**src/rtl/rob_retire_unit.sv**
```systemverilog
// rob_retire_unit: in-order reorder buffer with a dual-retire commit stage.
// It allocates one entry per cycle at dispatch. Two writeback ports record
// completion. Each cycle it retires up to the two oldest completed entries onto
// two architectural register file write ports.
//
// Optional feature: define ROB_FLUSH_EN to add a synchronous 'flush' input.
// A flush empties the buffer and overrides alloc, writeback and retire that cycle.
//
// Ports:
//   clk, rstn                      clock, async active-low reset
//   alloc_valid/has_dest/preg      dispatch request
//   alloc_ready, alloc_tag         comb: not full, tag for accepted request
//   wb1_*/wb2_*                    writeback completions (wb1 wins on same tag)
//   retire1/write_addr1/data1      registered write port, oldest entry
//   retire2/write_addr2/data2      registered write port, second-oldest entry
//   commit_cnt                     registered entries freed this cycle
//   count, empty, full             occupancy
//   flush                          (ROB_FLUSH_EN only) clear all entries
module rob_retire_unit #(
    parameter int unsigned DEPTH  = 16,
    parameter int unsigned TAG_W  = 4,
    parameter int unsigned PREG_W = 6,
    parameter int unsigned DATA_W = 32
) (
    input  logic              clk,
    input  logic              rstn,
`ifdef ROB_FLUSH_EN
    input  logic              flush,
`endif
    input  logic              alloc_valid,
    input  logic              alloc_has_dest,
    input  logic [PREG_W-1:0] alloc_preg,
    output logic              alloc_ready,
    output logic [TAG_W-1:0]  alloc_tag,
    input  logic              wb1_valid,
    input  logic [TAG_W-1:0]  wb1_tag,
    input  logic [DATA_W-1:0] wb1_data,
    input  logic              wb2_valid,
    input  logic [TAG_W-1:0]  wb2_tag,
    input  logic [DATA_W-1:0] wb2_data,
    output logic              retire1,
    output logic [PREG_W-1:0] write_addr1,
    output logic [DATA_W-1:0] write_data1,
    output logic              retire2,
    output logic [PREG_W-1:0] write_addr2,
    output logic [DATA_W-1:0] write_data2,
    output logic [1:0]        commit_cnt,
    output logic [TAG_W:0]    count,
    output logic              empty,
    output logic              full
);

    localparam int unsigned CNT_W = TAG_W + 1;

    logic [DEPTH-1:0]  ent_valid;
    logic [DEPTH-1:0]  ent_done;
    logic [DEPTH-1:0]  ent_has_dest;
    logic [PREG_W-1:0] ent_preg [DEPTH];
    logic [DATA_W-1:0] ent_data [DEPTH];

    logic [TAG_W-1:0]  head;
    logic [TAG_W-1:0]  tail;

    logic [TAG_W-1:0]  head1;
    logic              r0;
    logic              r1;
    logic [1:0]        commit_c;
    logic              alloc_fire;
    logic              flush_i;

`ifdef ROB_FLUSH_EN
    assign flush_i = flush;
`else
    assign flush_i = 1'b0;
`endif

    // Occupancy flags; ready uses count before this cycle's retirement.
    assign full        = (count == CNT_W'(DEPTH));
    assign empty       = (count == '0);
    assign alloc_ready = !full;
    assign alloc_tag   = tail;
    assign alloc_fire  = alloc_valid && alloc_ready;

    // Strict in-order retire select on registered state.
    always_comb begin
        head1    = head + TAG_W'(1);
        r0       = ent_valid[head] && ent_done[head];
        r1       = r0 && ent_valid[head1] && ent_done[head1];
        commit_c = 2'({1'b0, r0} + {1'b0, r1});
    end

    // Entry array, pointers and registered retire ports.
    always_ff @(posedge clk or negedge rstn) begin
        if (!rstn) begin
            ent_valid    <= '0;
            ent_done     <= '0;
            ent_has_dest <= '0;
            for (int unsigned i = 0; i < DEPTH; i++) begin
                ent_preg[i] <= '0;
                ent_data[i] <= '0;
            end
            head        <= '0;
            tail        <= '0;
            count       <= '0;
            retire1     <= 1'b0;
            retire2     <= 1'b0;
            write_addr1 <= '0;
            write_data1 <= '0;
            write_addr2 <= '0;
            write_data2 <= '0;
            commit_cnt  <= '0;
        end else if (flush_i) begin
            ent_valid  <= '0;
            ent_done   <= '0;
            head       <= '0;
            tail       <= '0;
            count      <= '0;
            retire1    <= 1'b0;
            retire2    <= 1'b0;
            commit_cnt <= '0;
        end else begin
            retire1    <= r0 && ent_has_dest[head];
            retire2    <= r1 && ent_has_dest[head1];
            commit_cnt <= commit_c;
            // Address/data only load on a real write, otherwise hold.
            if (r0 && ent_has_dest[head]) begin
                write_addr1 <= ent_preg[head];
                write_data1 <= ent_data[head];
            end
            if (r1 && ent_has_dest[head1]) begin
                write_addr2 <= ent_preg[head1];
                write_data2 <= ent_data[head1];
            end

            // wb2 first so wb1 overrides on a shared tag.
            if (wb2_valid && ent_valid[wb2_tag]) begin
                ent_done[wb2_tag] <= 1'b1;
                ent_data[wb2_tag] <= wb2_data;
            end
            if (wb1_valid && ent_valid[wb1_tag]) begin
                ent_done[wb1_tag] <= 1'b1;
                ent_data[wb1_tag] <= wb1_data;
            end

            // Retirement invalidation after writeback: a wb to a freed tag is dropped.
            if (r0) begin
                ent_valid[head] <= 1'b0;
                ent_done[head]  <= 1'b0;
            end
            if (r1) begin
                ent_valid[head1] <= 1'b0;
                ent_done[head1]  <= 1'b0;
            end

            // Tail slot is never valid when alloc fires (full blocks alloc).
            if (alloc_fire) begin
                ent_valid[tail]    <= 1'b1;
                ent_done[tail]     <= 1'b0;
                ent_has_dest[tail] <= alloc_has_dest;
                ent_preg[tail]     <= alloc_preg;
                ent_data[tail]     <= '0;
            end

            head  <= head + TAG_W'(commit_c);
            tail  <= tail + TAG_W'(alloc_fire);
            count <= count + CNT_W'(alloc_fire) - CNT_W'(commit_c);
        end
    end

endmodule

```
**config.mk**
```make
export PLATFORM = ihp-sg13g2
export DESIGN_NAME = rob_retire_unit
export DESIGN_NICKNAME = d
export VERILOG_FILES = /design/src/rtl/rob_retire_unit.sv
export SDC_FILE = /design/constraint.sdc
export NUM_CORES = 2
export LEC_CHECK = 0
export BUFFER_PORTS_ARGS = -buffer_cell sg13g2_buf_2
export CAP_MARGIN = 20
export CORE_UTILIZATION = 60
export DETAILED_ROUTE_END_ITERATION = 7
export PLACE_DENSITY_LB_ADDON = 0.3
export SKIP_LAST_GASP = 1
export SLEW_MARGIN = 10
export SYNTH_ARGS = -nofsm -noshare
export SYNTH_HDL_FRONTEND = slang
export SYNTH_SLANG_ARGS = --single-unit
```
**constraint.sdc**
```tcl
create_clock -name clk -period 2.2 [get_ports clk]
set_input_delay 0.11 -clock clk [delete_from_list [all_inputs] [get_ports clk]]
set_output_delay 0.11 -clock clk [all_outputs]
set_load 0.05 [all_outputs]
```
### Yosys cells after proc, flatten, opt, wreduce, memory -nomap -nowiden

Cells that the tools add are included.

* register bits: 749
* input bits: 84

* eq/ne operators: 1
* $add $sub $neg: 6
* reductions and logical operators: 18
* magnitude comparators: 18
* multiplexer cells: 61
* bitwise logic cells: 18

Operators by type and width (count)
* 512-bit 2-to-1 mux: 3
* 512-bit bitwise mux: 2
* 512-bit bitwise AND: 1
* 512-bit NOT: 1
* 32-bit demux with 4-bit select: 3
* 32-bit binary-select mux with 4-bit select: 2
* 32-bit 2-to-1 mux: 7
* 16-bit 2-to-1 mux: 8
* 96-bit bitwise mux: 1
* 16-bit bitwise AND: 5
* 6-bit binary-select mux with 4-bit select: 2
* 16-bit NOT: 3
* 16-bit OR: 3
* 1-bit binary-select mux with 4-bit select: 8
* 6-bit 2-to-1 mux: 5
* 5-bit >= comparator, second input constant: 5
* 4-bit by 5-bit < comparator with 1-bit output, second input constant: 5
* 4-bit NOT with 5-bit output: 5
* 6-bit demux with 4-bit select: 1
* 1-bit demux with 4-bit select: 5
* 4-bit by 1-bit >= comparator with 1-bit output, second input constant: 5
* 16-bit bitwise mux: 1
* 1-bit logical AND: 16
* 5-bit by 1-bit < comparator with 1-bit output, second input constant: 3
* 10 further kinds: 22

### Longest topological paths before layout

* depth in word-level cells: 14
* depth in mapped cells: 16
* gate-level depth less buffers: 8

### Worst setup path after synthesis

OpenSTA, ideal clock, no wires.

* kind: reg2reg
* start: register count[1]
* end: register ent_has_dest[9]
* arrival: 1683 ps
* stages on the path, launching flop included: 13
* data required time: 2081 ps
* period minus slack after synthesis: 1803 ps
* path slack: 397 ps
* cell sequence: dfrbpq_1 > buf_4 > nor4_2 > nand2_1 > and2_1 > buf_2 > nand2_1 > or2_1 > buf_2 > nor2_1 > buf_4 > buf_4 > mux2_1

* word-level cells in the longest chain between the ends: 3

Ends and longest elaborated chain
* start: declaration: line 48 `output logic [TAG_W:0] count,`
* start signal: assignment: line 166 `count <= count + CNT_W'(alloc_fire) - CNT_W'(commit_c);`
* 5-bit equality test: line 78 `assign full = (count == CNT_W'(DEPTH));`
* 1-bit logical NOT: line 80 `assign alloc_ready = !full;`
* named net alloc_ready: line 33 `output logic alloc_ready,`
* 1-bit logical AND: line 82 `assign alloc_fire = alloc_valid && alloc_ready;`
* end signal: indexed assignment: line 159 `ent_has_dest[tail] <= alloc_has_dest;`
* end: declaration: line 57 `logic [DEPTH-1:0] ent_has_dest;`

The timed path passes the listed nets, and every way through them passes these cells.
A chain may end at the register's enable or synchronous reset.

### Worst setup path after layout

* start: register head[0]
* end: register write_data2[0]

* word-level cells in the longest chain between the ends: 6
* elaborated cells on any way between the ends: 19
* classes of those cells: add/sub: 1; mux: 13; bitwise: 1; reduce/logical: 4

Ends and longest elaborated chain
* start: declaration: line 61 `logic [TAG_W-1:0] head;`
* start signal: assignment: line 164 `head <= head + TAG_W'(commit_c);`
* 4-bit by 1-bit adder with 4-bit output / 1-bit binary-select mux with 4-bit select (equally long branches): line 86, 87
* 1-bit binary-select mux with 4-bit select / 1-bit 2-to-1 mux (equally long branches): line 88, 87
* 1-bit 2-to-1 mux (not written as such) / 1-bit logical AND (equally long branches): line 88, 87
* 1-bit logical AND (2 in a row): line 88 `r1 = r0 && ent_valid[head1] && ent_done[head1];`
* 1-bit logical AND: line 130 `if (r1 && ent_has_dest[head1]) begin`
* end signal: assignment: line 132 `write_data2 <= ent_data[head1];`
* end: declaration: line 46 `output logic [DATA_W-1:0] write_data2,`

Parallel ways exist; a longest one is shown, timed or not. The select of a mux whose other input is x is not followed.

==> metrics.md <==
| Metric | Value |
|---|---|
| Gr ovfl total | 0 |
| Antenna violations before repair | 0 |
| Top-area cell type share of the netlist area | 0.422 |
| Metal4 Resource Use GR | 0.0356 |
| Initial DRC count | about 5500 |
| Remaining DRCs | 0 |
| Max-Cap Viols | 0 |
| Layout cell share with drive strength beyond 1 | 0.102 |
| Count leader, synth | nor2_1 |
| Fmax | 467 MHz |
| Failing checks | max-fanout violations |
| Final Hold Viols | 0 |
| Power density cells | 720 nW/um^2 |
| Setup TNS | 0 ns |
| GRT Metal2 Usage | 0.438 |
| Die ar. | 173000 sq um |
| Gate Count Post-Synth | 4926 |
| Unrepaired setup endpoints after global routing | false |
| Htree depth | 4 |
| Max_slew headroom | 0.783 |
| Gpl congestion | 0.603 |
| # Taps | 0 |
| Yosys cell types | 37 |
| Flops & latches, synth | 749 |
| Leak | 3630 nW |
| Type of the worst setup path | reg -> reg |
| DP Cell Count | 5500 |
| WL final | 270000 um |
| TritonCTS buffer count | 111 |
| Reg2Reg Setup Slack | 0.06 ns |
| Critical path buffer and inverter count | 5 |
| Largest net degree at the start of global routing | 17 |
| IO Port Bufs | 175 |
| CP Max Fanout | 8 |
| Worst EP required | 2.43 ns |
| Sequential area share after synthesis | 0.422 |
| Layout net count | just under 6000 |
| Final setup violation count | 0 |
| Top FF cell, synth | dfrbpq_1 |
| Core area | between 100000 and 150000 sq um |
| Clock slew seen by the registers of the worst setup and hold paths | 0.03 ns |
| Routed len/inst | 47.5 um |
| Outcome | complete, but fails checks |
| Worst hold path class | in -> reg |
| Final Skew | approximately 0.015 ns |
| Worst EP arrival | 2.37 ns |
| CP dominant cell by count | buf_1 |
| First-pass GRT wire length | roughly 380000 um |
| Vias | roughly 46000 |
| Fillers | 6531 |
| Max-fanout violation count | 1 |
| Final period utilization | 0.973 |
| Peak supply drop | 17.2 mV |
| Period minus WS final | 2.14 ns |
| Global Route Usage Sum | 0.196 |
| DR vias/cell | 8.14 |
| ANT cells | 0 |
| Crit path max-delay cell type | dfrbpq_1 |
| Initial Utilization | 0.605 |
| CP top delay family | buffers and inverters |
| CTS Root Cell | buf_16 |
| CTS tree | built |
| Vias in the first global route | 43460 |
| Router iterations before antenna repair | 5 |
| Fin. max-slew vios | 0 |
| YS warnings | 1 |
| Die W | between 400 and 500 um |
| Number of routed nets with antenna violations | 0 |
| Slew @ Worst Pin | 0.544 ns |
| Critical-path cell list | buf_2 -> inv_2 -> buf_1 -> buf_1 -> buf_1 -> a22oi_1 -> o21ai_1 -> a22oi_1 -> nand4_1 -> mux2_1 |
| Clock Latency Late Sink | roughly 0.36 ns |
| CP Capture Type | flip-flop |
| Max clock buf depth | 3 |
| Crit path largest cell delay | 0.30 ns |
| GR peak layer | Metal2 |
| Row Count | 100 |
| Synth cell count leaders | 804 x nor2_1, 749 x dfrbpq_1, 540 x nor3_1 |
| Startpoint types | flip-flop |
| Vertical die dimension | 416 um |
| Metal3 usage | 0.320 |
| Area Growth Syn to Fin | 11.8% |
| HPWL Detailed | 207000 um |
| Top-Level Pins | 176 |
| Non-filler cells, final | between 5000 and 6000 |
| Dominant cell type by area after synthesis | dfrbpq_1 |
| Largest cells by area after synthesis | dfrbpq_1 42%, mux4_1 11%, mux2_1 9.4% |
| Syn_nets | 5010 |
| Area of the mapped netlist | 87000 sq um |
| Synthesized area per cell | 17.7 sq um |
| Sink Count | ~750 |
==> registers in the layout, summed over array words and instances (netlist names), 5 cells and up <==
name	cells
ent_valid	16
count	5
ent_data	512
write_data2	32
ent_done	16
ent_preg	96
write_data1	32
ent_has_dest	16
write_addr2	6
write_addr1	6
==> worst min-delay path, cell delays in order <==
cell and delay, ns:
buf_2 0.09, a221oi_1 0.12, nor3_1 0.04
==> kinds of logic after synthesis <==
family / share of synthesized area
buffers and inverters: 0.0800
and+or+nand+nor: 0.196
muxes: 0.206
DFF: 0.422
AOI/OAI and AO/OA: 0.0945
xor gates and xnor gates: 0.00184
==> routing by layer <==
metal / share of wire / wire [um] / up-vias
Metal5: 0.015 / 4110 / -
Metal2: 0.41 / 110000 / 21851
Metal3: 0.45 / 120000 / 3967
Metal1: - / - / 20088
Metal4: 0.13 / 35900 / 345
==> report_power, final <==
part / total (mW) / internal (mW) / switching [mW]
combinational: 27.4 / 13.7 / 13.7
clock: 11.8 / 7.49 / 4.26
sequential: 30.8 / 27.3 / 3.58
total: 70.0 / 48.5 / 21.5
==> cells in the final DEF, fill, tap and decap left out, types with 3 or more instances in the layout <==
cell type      instances
and2_1               171
and3_1                10
inv_1                 37
nor2_1               804
nand2b_1              35
nand3b_1              12
or2_1                 12
nor4_2                 3
a21o_1                16
nor2_2                 3
nor4_1                 4
nand2_1              135
nor2b_1              246
buf_1                825
mux2_1               453
o21ai_1              129
xnor2_1               10
buf_2                377
a21oi_2                3
dlygate4sd3_1         64
a22oi_1               72
dfrbpq_1             749
a221oi_1             343
mux4_1               254
buf_16               114
nand3_1               43
nor3_1               540
nand4_1               20
buf_4                 35
buf_8                 35
a21oi_1              115
==> what timing repair did <==
item	4_1_cts	5_1_grt
hold buffers	63	1
endpoints found under the setup margin	0	18
setup buffers	0	3
hold endpoints to repair	126	1
gates resized for setup	0	5
==> final cells by class <==
type,instances,area (sq um),share of cell area
multi-input combinational,3442,43300,0.446
sequential,749,36700,0.377
timing repair buffer,1336,11800,0.121
clock buffer,114,5150,0.0530
inverter,40,227,0.00233
==> final timing paths <==
check	from	to	cells past startpoint
worst max register to register	head[0]$_DFF_PN0_	write_data2[0]$_DFFE_PN0P_	10
max in group asynchronous	rstn	ent_data[235]$_DFF_PN0_	5
worst min register to register	write_data1[7]$_DFFE_PN0P_	write_data1[7]$_DFFE_PN0P_	1
worst min-delay path	wb2_data[28]	ent_data[316]$_DFF_PN0_	3
min in group asynchronous	rstn	ent_data[29]$_DFF_PN0_	2
worst max-delay path	head[0]$_DFF_PN0_	write_data2[0]$_DFFE_PN0P_	10
==> per-stage QoR <==
step	power, mW	setup slack [ns]	instance area (sq um)	util	hold slack (ns)
floorplan	49.8	0.397	87000	-	0.207
global placement	56.4	0.148	91000	0.633	0.307
detailed placement	57.2	0.0773	91000	0.633	0.307
CTS	68.9	0.0490	97200	0.676	0.000399
global route	72.1	0.000990	97200	0.677	0.00656
finish	70.0	0.0589	97200	0.677	0.0446
Power figures use the tool's default switching activity.
